`config.mk`:
```
export PLATFORM = ihp-sg13g2
export DESIGN_NAME = count_arbiter
export DESIGN_NICKNAME = d
export VERILOG_FILES = /design/src/rtl/count_arbiter.sv
export SDC_FILE = /design/constraint.sdc
export NUM_CORES = 1
export LEC_CHECK = 0
export ABC_AREA = 1
export BUFFER_PORTS_ARGS = -buffer_cell sg13g2_buf_4
export CAP_MARGIN = 10
export CORE_UTILIZATION = 45
export CTS_BUF_LIST = sg13g2_buf_8
export DETAILED_ROUTE_END_ITERATION = 10
export HOLD_SLACK_MARGIN = 0.1
export PLACE_DENSITY = 0.68
export RECOVER_POWER = 25
export SYNTH_ARGS = -nofsm -noshare
export SYNTH_HDL_FRONTEND = slang
export SYNTH_SLANG_ARGS = --single-unit
```
`constraint.sdc`:
```
create_clock -name clk -period 1.7 [get_ports clk]
set_input_delay 0.085 -clock clk [delete_from_list [all_inputs] [get_ports clk]]
set_output_delay 0.085 -clock clk [all_outputs]
set_load 0.01 [all_outputs]
```
`src/rtl/count_arbiter.sv`:
```
// Two-requester round-robin arbiter that drives an up/down counter enable for a granted run length.
// Optional abort input is enabled by defining COUNT_ARBITER_ABORT_EN.
module count_arbiter #(
  parameter int N     = 8,
  parameter int LEN_W = 8
) (
  input  logic             clk,
  input  logic             rst,
  input  logic [1:0]       req,
  input  logic             dir0,
  input  logic             dir1,
  input  logic [LEN_W-1:0] len0,
  input  logic [LEN_W-1:0] len1,
`ifdef COUNT_ARBITER_ABORT_EN
  input  logic             abort,
`endif
  output logic [1:0]       gnt,
  output logic             en,
  output logic             up_dn,
  output logic             busy,
  output logic             owner,
  output logic             done,
  output logic [N-1:0]     count_exp
);

  // state | meaning
  // IDLE  | waiting for a request; grant issued combinationally
  // RUN   | counter enabled, remaining counts down to the last cycle
  // DONE  | one-cycle completion pulse
  typedef enum logic [1:0] {IDLE, RUN, DONE} state_t;

  localparam logic [N-1:0]     CNT_ONE = 1;
  localparam logic [LEN_W-1:0] LEN_ONE = 1;
  localparam logic [LEN_W-1:0] LEN_ZERO = '0;

  state_t           state;
  logic [LEN_W-1:0] remaining;
  logic             dir_q;
  logic             prio;
  logic             owner_q;
  logic [N-1:0]     cnt;

  logic             sel;
  logic             take;
  logic [LEN_W-1:0] sel_len;
  logic             sel_dir;
  logic             abort_hit;

  always_comb begin
    sel     = (req == 2'b11) ? prio : req[1];
    take    = (state == IDLE) && (req != 2'b00) && !rst;
    sel_len = sel ? len1 : len0;
    sel_dir = sel ? dir1 : dir0;
  end

`ifdef COUNT_ARBITER_ABORT_EN
  assign abort_hit = abort;
`else
  assign abort_hit = 1'b0;
`endif

  // Outputs are gated by rst so they read inactive for the whole reset cycle.
  assign gnt       = take ? (sel ? 2'b10 : 2'b01) : 2'b00;
  assign en        = (state == RUN) && !rst;
  assign up_dn     = en && dir_q;
  assign busy      = ((state == RUN) || (state == DONE)) && !rst;
  assign done      = (state == DONE) && !rst;
  assign owner     = owner_q;
  assign count_exp = cnt;

  always_ff @(posedge clk) begin
    if (rst) begin
      state     <= IDLE;
      remaining <= '0;
      dir_q     <= 1'b0;
      prio      <= 1'b0;
      owner_q   <= 1'b0;
      cnt       <= '0;
    end else begin
      case (state)
        IDLE: begin
          if (take) begin
            owner_q   <= sel;
            prio      <= ~sel;
            dir_q     <= sel_dir;
            remaining <= sel_len;
            state     <= (sel_len == LEN_ZERO) ? DONE : RUN;
          end
        end
        RUN: begin
          cnt       <= dir_q ? (cnt - CNT_ONE) : (cnt + CNT_ONE);
          remaining <= remaining - LEN_ONE;
          if ((remaining == LEN_ONE) || abort_hit)
            state <= DONE;
        end
        DONE: begin
          remaining <= '0;
          state     <= IDLE;
        end
        default: state <= IDLE;
      endcase
    end
  end

endmodule

```
==> results.json, run 1 <==
{
  "critPathBufInv": 4,
  "grt.total_usage_pct": 6.05,
  "areaGrowthSynthToFinish_pct": 29.7,
  "cts_resized": 0,
  "grt_max_degree": 9,
  "synth_comb_area_leader": "simple AND/OR/NAND/NOR gates",
  "gr-total-overflow": 0,
  "antenna_found_initial": 0,
  "ir_worst_vdd_mv": 3.06,
  "syn_area_sq_um": 2640,
  "clk_latency_ns": 0.14,
  "fin_skew_ns": 0.00351,
  "dieWidth_um": 112,
  "slew_violations": 0,
  "cts_setup_buffers": 0,
  "start_kind": "register",
  "die_y_um": 112,
  "h-tree-depth": 2,
  "ff2ff_path_depth": 8,
  "synth_cell_types": 26,
  "worstSetupStartpoint": "state[0]",
  "tritoncts": "built",
  "synth_warnings": 1,
  "cpMaxStageDelayCell": "dfrbpq_1",
  "rsz0062_at_grt": "no",
  "r2r_end": "state[0]",
  "status": "complete, no violations",
  "reg2reg_setup_slack_ns": 0.35,
  "hp-class": "primary input to register",
  "crit_type": "register to register",
  "crit_chain": "inv_1, nor2_1, buf_1, buf_1, inv_1, o21ai_1, a21oi_1, a21oi_1",
  "p_per_area_nw_per_um2": 696,
  "cp.arrival_ns": 1.37,
  "slew_headroom_pct": 89.5,
  "period_share_pct": 79.4,
  "ctsHoldBuffers": 0,
  "gp_congestion": 0.528,
  "drt-initial-drc-count": 44,
  "cts_buffer_depth": 2,
  "drv_fanout": 0,
  "synthFlopType": "dfrbpq_1",
  "maxCapViolCount": 0,
  "cts-root-buf": "buf_8",
  "cpPeakStageDelay_ns": 0.21,
  "regArea_sq_um": 1030,
  "rr_startpoint": "state[0]",
  "wl_per_cell_um": 18.6,
  "synth_cells": 201,
  "wl_mm": 4.97,
  "cts_buffers": 5,
  "post-route-min-period_ns": 1.35,
  "yosys.area_share.simple_pct": 23.9,
  "required_ns": 1.72,
  "grt_pass1_vias": 1518,
  "synthTopCellsByArea": "dfrbpq_1 (39%), o21ai_1 (11%), a21oi_1 (7.9%), nand2_1 (6.6%), nor2_1 (4.7%)",
  "drive_above_1_share_pct": 15.7,
  "p_leak_nw": 145,
  "taps": 0,
  "drc": 0,
  "netlist.area_leader.share_pct": 38.9,
  "worst_setup_path_end_kind": "register",
  "drtPass1Iterations": 4,
  "clock_sinks": 21,
  "fillCellCount": 307,
  "avgSynthCellArea_sq_um": 13.2,
  "crit_family": "buffers and inverters",
  "post-route-util_pct": 62.6,
  "yosysMostFrequentCell": "o21ai_1",
  "hold_path_end": "dir_q",
  "synth_mux_area_share_pct": 0,
  "max_freq_mhz": 741,
  "min_path_cells": 3,
  "cp_max_fo": 7,
  "fin_tns_setup_ns": 0,
  "dp_hpwl_mm": 4.01,
  "worst_slew_pin_slew_ns": 0.264,
  "start_util_pct": 48.2,
  "ant_nets": 0,
  "hold_start": "dir1",
  "multi_input_area_sq_um": 1390,
  "synth_compound_area_share_pct": 21.6,
  "synth_seq_area_share_pct": 38.9,
  "portBuffers": 36,
  "io_pins": 37,
  "grt_pass1_wl_mm": 8.42,
  "synth_xor_area_share_pct": 7.14,
  "core_area_sq_um": 5480,
  "clk_pin_slew_worst_paths_ns": 0.03,
  "hold_viol": 0,
  "yosys.area.top_type": "dfrbpq_1",
  "antenna_cells": 0,
  "synth_common_cells": "o21ai_1 (32), nand2_1 (24), a21oi_1 (23), inv_1 (22), dfrbpq_1 (21)",
  "rows": 19,
  "vias": 1417,
  "nets": 288,
  "ys_ff_latch": 21,
  "die_area_sq_um": 12500,
  "via_per_inst": 5.31,
  "setup_violations": 0
}
-- kinds of logic (layout without fill, tap and decap cells) --
family | count (synthesis) | after routing
simple gates | 74 | 74
compound gates | 61 | 61
buf+inv | 31 | 77
flops | 21 | 21
xor+xnor | 13 | 13
other cells | 1 | 21
-- registers in the layout (all words and copies together), names as in the netlist --
register and cells:
state 2, prio 1, dir_q 1, count_exp 8, owner 1, remaining 8
-- cell usage in the layout (no fill, tap or decap), types with 3 or more instances in the layout --
master,synthesis,routed
xor2_1,7,7
nand2b_1,9,9
buf_4,2,27
inv_1,22,25
nor2_1,17,17
o21ai_1,32,32
dfrbpq_1,21,21
nand2_1,24,24
a21oi_1,23,23
nand3_1,3,3
buf_8,1,5
xnor2_1,6,6
nor2_2,5,5
nor3_1,4,4
tiehi,1,21
nor2b_1,5,5
a22oi_1,4,4
buf_1,4,9
dlygate4sd2_1,0,9
-- per-stage QoR --
step           std cells  instance area, sq um  total power (W)  setup WS [ns]  hold WS, ns
2_1_floorplan        221                  2790          0.00173          0.653        0.199
6_report             267                  3430          0.00239          0.350        0.125
3_5_place_dp         259                  3290          0.00206          0.356        0.272
3_3_place_gp         259                  3290          0.00205          0.402        0.272
4_1_cts              267                  3430          0.00243          0.332        0.119
5_1_grt              267                  3430          0.00257          0.188        0.134
-- power breakdown --
group | internal [W] | switching, W
clock | 0.000222 | 0.000137
sequential | 0.000942 | 0.000121
combinational | 0.000418 | 0.000547
total | 0.00158 | 0.000805
-- tightest hold or removal path, delay by kind of cell --
kind	cells	cell delay (ns)
buffers and inverters	1	0.06
AND/OR/NAND/NOR	1	0.04
AO/OA/AOI/OAI	1	0.05
-- worst max path at each step --
stage | end | slack (ns) | cells past startpoint
6_report | state[0] | 0.35 | 8
5_1_grt | state[0] | 0.19 | 8
4_1_cts | state[0] | 0.33 | 8
3_5_place_dp | state[0] | 0.36 | 8
3_3_place_gp | state[0] | 0.40 | 8
2_1_floorplan | count_exp[7] | 0.65 | 11
-- final cells by class --
class | count | area share, %
Timing Repair Buffer | 45 | 17.1
Tie cell | 21 | 4.44
Clock inverter | 3 | 0.476
Sequential cell | 21 | 30.0
Multi-Input combinational cell | 148 | 40.6
Clock buffer | 5 | 3.44
Inverter | 24 | 3.92
-- per-layer routing --
layer	routed length, um	GRT usage [%]	vias to the layer above
Metal1	-	-	791
Metal2	2340	13.4	607
Metal3	2540	11.0	19
Metal4	92	0	0
Metal5	0	0	-
Power figures use the tool's default switching activity.
==> run 2, diff against run 1 <==
==> constraint.sdc (replaced) <==
create_clock -name clk -period 1.4 [get_ports clk]
set_input_delay 0.07 -clock clk [delete_from_list [all_inputs] [get_ports clk]]
set_output_delay 0.07 -clock clk [all_outputs]
set_load 0.01 [all_outputs]
==> run 2 against run 1 <==
Compared with the run above:
- sequential share of layout area fell by 0.42 points
- first-iteration DRC count fell by 14%
- global-route usage about the same
- non-clock buffer count is 4 higher
- setup slack got worse by 0.16 ns
- critical path type is now primary input to primary output
- combinational power is 21% higher
- die area is the same
- flip-flop and latch count stayed put
- via count did not move
- register-to-register slack worse by 0.15 ns
==> results.json, run 2 (synthesized netlist as in run 1, its figures left out) <==
{
  "cp_max_fo": 8,
  "dieWidth_um": 112,
  "gr-total-overflow": 0,
  "switchingPower_w": 0.000971,
  "drt-initial-drc-count": 38,
  "p_comb_share_pct": 40.4,
  "via_per_inst": 5.23,
  "hold_viol": 0,
  "period_share_pct": 86.2,
  "clock_sinks": 21,
  "fin_skew_ns": 0.00281,
  "grt.total_usage_pct": 6.07,
  "grt_pass1_wl_mm": 8.44,
  "ant_nets": 0,
  "switching_share_pct": 33.5,
  "layout_commonest_cell": "o21ai_1",
  "drtPass1Iterations": 4,
  "rsz0062_at_grt": "no",
  "clk_pin_slew_worst_paths_ns": 0.03,
  "required_ns": 1.33,
  "die_area_sq_um": 12500,
  "die_y_um": 112,
  "start_util_pct": 48.2,
  "clk_latency_ns": 0.14,
  "slew_violations": 0,
  "portBuffers": 36,
  "slew_headroom_pct": 92.4,
  "antenna_cells": 0,
  "wl_mm": 5.02,
  "power.internal_w": 0.00193,
  "maxCapViolCount": 0,
  "io_pins": 37,
  "p_per_area_nw_per_um2": 834,
  "layout_common_cells": "o21ai_1 (32), buf_4 (27), inv_1 (25)",
  "h-tree-depth": 2,
  "fillCellCount": 311,
  "drc": 0,
  "gp_congestion": 0.526,
  "cp.arrival_ns": 1.14,
  "worst_slew_pin_slew_ns": 0.191,
  "fin_tns_setup_ns": 0,
  "tritoncts": "built",
  "cts_resized": 0,
  "cts_buffers": 5,
  "worstSetupStartpoint": "rst",
  "drv_fanout": 0,
  "wl_per_cell_um": 18.5,
  "grt_pass1_vias": 1463,
  "worst_setup_path_end_kind": "primary output",
  "p_total_w": 0.00290,
  "max_freq_mhz": 829,
  "setup_violations": 0,
  "p_leak_nw": 141,
  "nets": 292,
  "cts_buffer_depth": 2,
  "core_area_sq_um": 5480,
  "start_kind": "primary input",
  "p_seq_share_pct": 44.5,
  "cts-root-buf": "buf_8",
  "drive_above_1_share_pct": 15.9,
  "rows": 19,
  "reg2reg_setup_slack_ns": 0.20,
  "antenna_found_initial": 0,
  "crit_type": "primary input to primary output",
  "vias": 1417,
  "status": "complete, no violations",
  "taps": 0,
  "hp-class": "primary input to register",
  "areaGrowthSynthToFinish_pct": 31.6,
  "clock_power_share_pct": 15.1,
  "ir_worst_vdd_mv": 3.24,
  "rr_startpoint": "state[0]",
  "grt_max_degree": 9,
  "post-route-min-period_ns": 1.21,
  "dp_hpwl_mm": 4.05,
  "hold_start": "dir0",
  "ctsHoldBuffers": 2,
  "cts_setup_buffers": 0
}
-- run 2: changes by cell type in the layout (fill, tap and decap cells not counted) --
cell	delta
dlygate4sd3_1	+2
buf_1	+1
buf_2	+1
-- run 2: per-layer routing --
| layer | vias up | part of all wire, % | track usage (%) | wire (um) |
|---|---|---|---|---|
| Metal5 | - | 0 | 0 | 0 |
| Metal4 | 0 | 1.0 | 0 | 50 |
| Metal3 | 12 | 51 | 11.1 | 2540 |
| Metal2 | 607 | 48 | 13.4 | 2430 |
| Metal1 | 798 | - | - | - |
-- run 2: area by class of cell --
cell class	count	area [sq um]	area share, %
clock inverters	3	16.3	0.469
inverters	24	134	3.86
repair buffers	49	637	18.3
flip-flops and latches	21	1030	29.6
tie cells	21	152	4.38
clock buffers	5	118	3.39
multi-input cells	148	1390	40.0
-- run 2: path summary, 6_finish.rpt --
check | depth (start not counted) | endpoint
min reg2reg | 2 | owner
min | 3 | dir_q
max | 6 | up_dn
max reg2reg | 8 | state[0]
-- run 2: critical path: stages --
cell and delay [ns]:
dlygate4sd3_1 0.37, buf_4 0.10, inv_1 0.16, nand2_1 0.15, nor3_1 0.14, buf_4 0.14
-- run 2: metrics by stage --
stage | setup WS, ns | utilization [%] | instances | area [sq um] | hold slack [ns]
2_1_floorplan | 0.353 | - | 221 | 2790 | 0.184
4_1_cts | 0.192 | 63.5 | 271 | 3480 | 0.135
5_1_grt | 0.0496 | 63.5 | 271 | 3480 | 0.160
3_3_place_gp | 0.223 | 60.4 | 261 | 3310 | 0.238
6_report | 0.193 | 63.5 | 271 | 3480 | 0.138
3_5_place_dp | 0.202 | 60.4 | 261 | 3310 | 0.237
-- run 2: power by group through the flow --
stage	combinational [W]	clock (W)	sequential (W)
5_1_grt	0.00131	0.000481	0.00132
6_report	0.00117	0.000437	0.00129
3_3_place_gp	0.00118	0	0.00131
4_1_cts	0.00119	0.000450	0.00130
3_5_place_dp	0.00118	0	0.00131
2_1_floorplan	0.000816	0	0.00129
==> run 3, diff against run 2 <==
==> constraint.sdc (replaced) <==
create_clock -name clk -period 1.4 [get_ports clk]
set_input_delay 0.07 -clock clk [delete_from_list [all_inputs] [get_ports clk]]
set_output_delay 0.07 -clock clk [all_outputs]
set_load 0.05 [all_outputs]
==> run 3 against run 2 <==
Compared with the run above:
- wire length is 2.1% lower
- non-clock buffer count is 1 lower
- power is 4.5% higher
- register-to-register slack worse by 0.03 ns
- setup slack worse by 0.020 ns
- final cell count is 0.37% lower
- global-route usage hardly changed
- clock power hardly changed
- flip-flop and latch count stayed put
- sequential power hardly changed
- largest power group unchanged
- maximum frequency is 1.6% lower
- critical endpoint is now state[1]
==> results.json, run 3 (synthesized netlist as in run 1, its figures left out) <==
{
  "die_y_um": 112,
  "grt_pass1_vias": 1505,
  "drv_fanout": 0,
  "slew_violations": 0,
  "clk_latency_ns": 0.14,
  "hold_slack_ns": 0.113,
  "rows": 19,
  "cts_buffers": 5,
  "clock_sinks": 21,
  "grt.metal2_usage_pct": 12.8,
  "metal4_usage_pct": 0,
  "start_util_pct": 48.2,
  "cts-root-buf": "buf_8",
  "nets": 291,
  "dieWidth_um": 112,
  "grt_pass1_wl_mm": 8.32,
  "core_area_sq_um": 5480,
  "fin_tns_setup_ns": 0,
  "cts_buffer_depth": 2,
  "cp_max_fo": 7,
  "clk_pin_slew_worst_paths_ns": 0.03,
  "antenna_cells": 0,
  "crit_type": "register to register",
  "busiest_layer": "Metal2",
  "worst_setup_path_end_kind": "register",
  "status": "complete, no violations",
  "areaGrowthSynthToFinish_pct": 28.5,
  "h-tree-depth": 2,
  "layout_commonest_cell": "o21ai_1",
  "drt-initial-drc-count": 29,
  "vias": 1389,
  "dp_hpwl_mm": 3.92,
  "p_leak_nw": 143,
  "tritoncts": "built",
  "grt_max_degree": 9,
  "ir_worst_vdd_mv": 6.98,
  "gr-total-overflow": 0,
  "setup_violations": 0,
  "gp_congestion": 0.527,
  "post-route-min-period_ns": 1.23,
  "io_pins": 37,
  "slew_headroom_pct": 91.2,
  "metal3_usage_pct": 11.4,
  "start_kind": "register",
  "place_ws_ns": 0.190,
  "antenna_found_initial": 0,
  "taps": 0,
  "hold_viol": 0,
  "drc": 0,
  "drive_above_1_share_pct": 15.9,
  "ant_nets": 0,
  "via_per_inst": 5.14,
  "cts_setup_buffers": 0,
  "cts_resized": 0,
  "p_per_area_nw_per_um2": 892,
  "setup_ws_ns": 0.174,
  "ctsHoldBuffers": 1,
  "hp-class": "primary input to register",
  "layout_common_cells": "o21ai_1 (32), buf_4 (27), inv_1 (25)",
  "worst_slew_pin_slew_ns": 0.220,
  "portBuffers": 36,
  "cp.arrival_ns": 1.25,
  "required_ns": 1.42,
  "max_freq_mhz": 816,
  "die_area_sq_um": 12500,
  "placedCellCount": 261,
  "drtPass1Iterations": 4,
  "wl_mm": 4.91,
  "fin_skew_ns": 0.00424,
  "period_share_pct": 87.6,
  "wl_per_cell_um": 18.2,
  "maxCapViolCount": 0,
  "post_layout_nonfiller_instances": 270,
  "rsz0062_at_grt": "no",
  "grt.total_usage_pct": 6.03
}
==> run 3: routing by layer <==
layer   wire length (um)  vias up  share of wire, %
Metal2              2290      588                47
Metal1                 -      795                 -
Metal3              2600        6                53
Metal4                15        0              0.31
Metal5                 0        -                 0
==> run 3: worst paths after layout <==
path | slack [ns] | endpoint | start | depth (start not counted)
hold reg to reg | 0.31 | owner | owner | 2
setup reg to reg | 0.17 | state[1] | prio | 8
hold / removal | 0.11 | dir_q | dir1 | 3
setup / recovery | 0.17 | state[1] | prio | 8
==> run 3: metrics by stage <==
step / instance area [sq um] / total power [W] / util [%]
2_1_floorplan: 2790 / 0.00228 / -
3_3_place_gp: 3310 / 0.00267 / 60.4
3_5_place_dp: 3310 / 0.00267 / 60.4
4_1_cts: 3460 / 0.00312 / 63.2
5_1_grt: 3400 / 0.00326 / 62.0
6_report: 3400 / 0.00303 / 62.0
==> run 3: cell type report <==
class                   count  area, sq um
clock buffers               5          118
clock inverters             3         16.3
fillers                   327         2080
inverters                  24          134
multi-input cells         148         1390
flip-flops and latches     21         1030
tie cells                  21          152
repair buffers             48          555
==> run 3: power breakdown <==
part | internal [W] | total [W] | switching, W
sequential | 0.00114 | 0.00130 | 0.000153
clock | 0.000270 | 0.000434 | 0.000164
combinational | 0.000475 | 0.00130 | 0.000825
total | 0.00189 | 0.00303 | 0.00114
==> run 3: critical path: stages, from the launching register on <==
cell	delay, ns
dfrbpq_1	0.18
o21ai_1	0.14
buf_1	0.17
o21ai_1	0.15
nor4_2	0.18
nand4_1	0.12
nand2_1	0.08
nand2_2	0.05
nor2_2	0.04
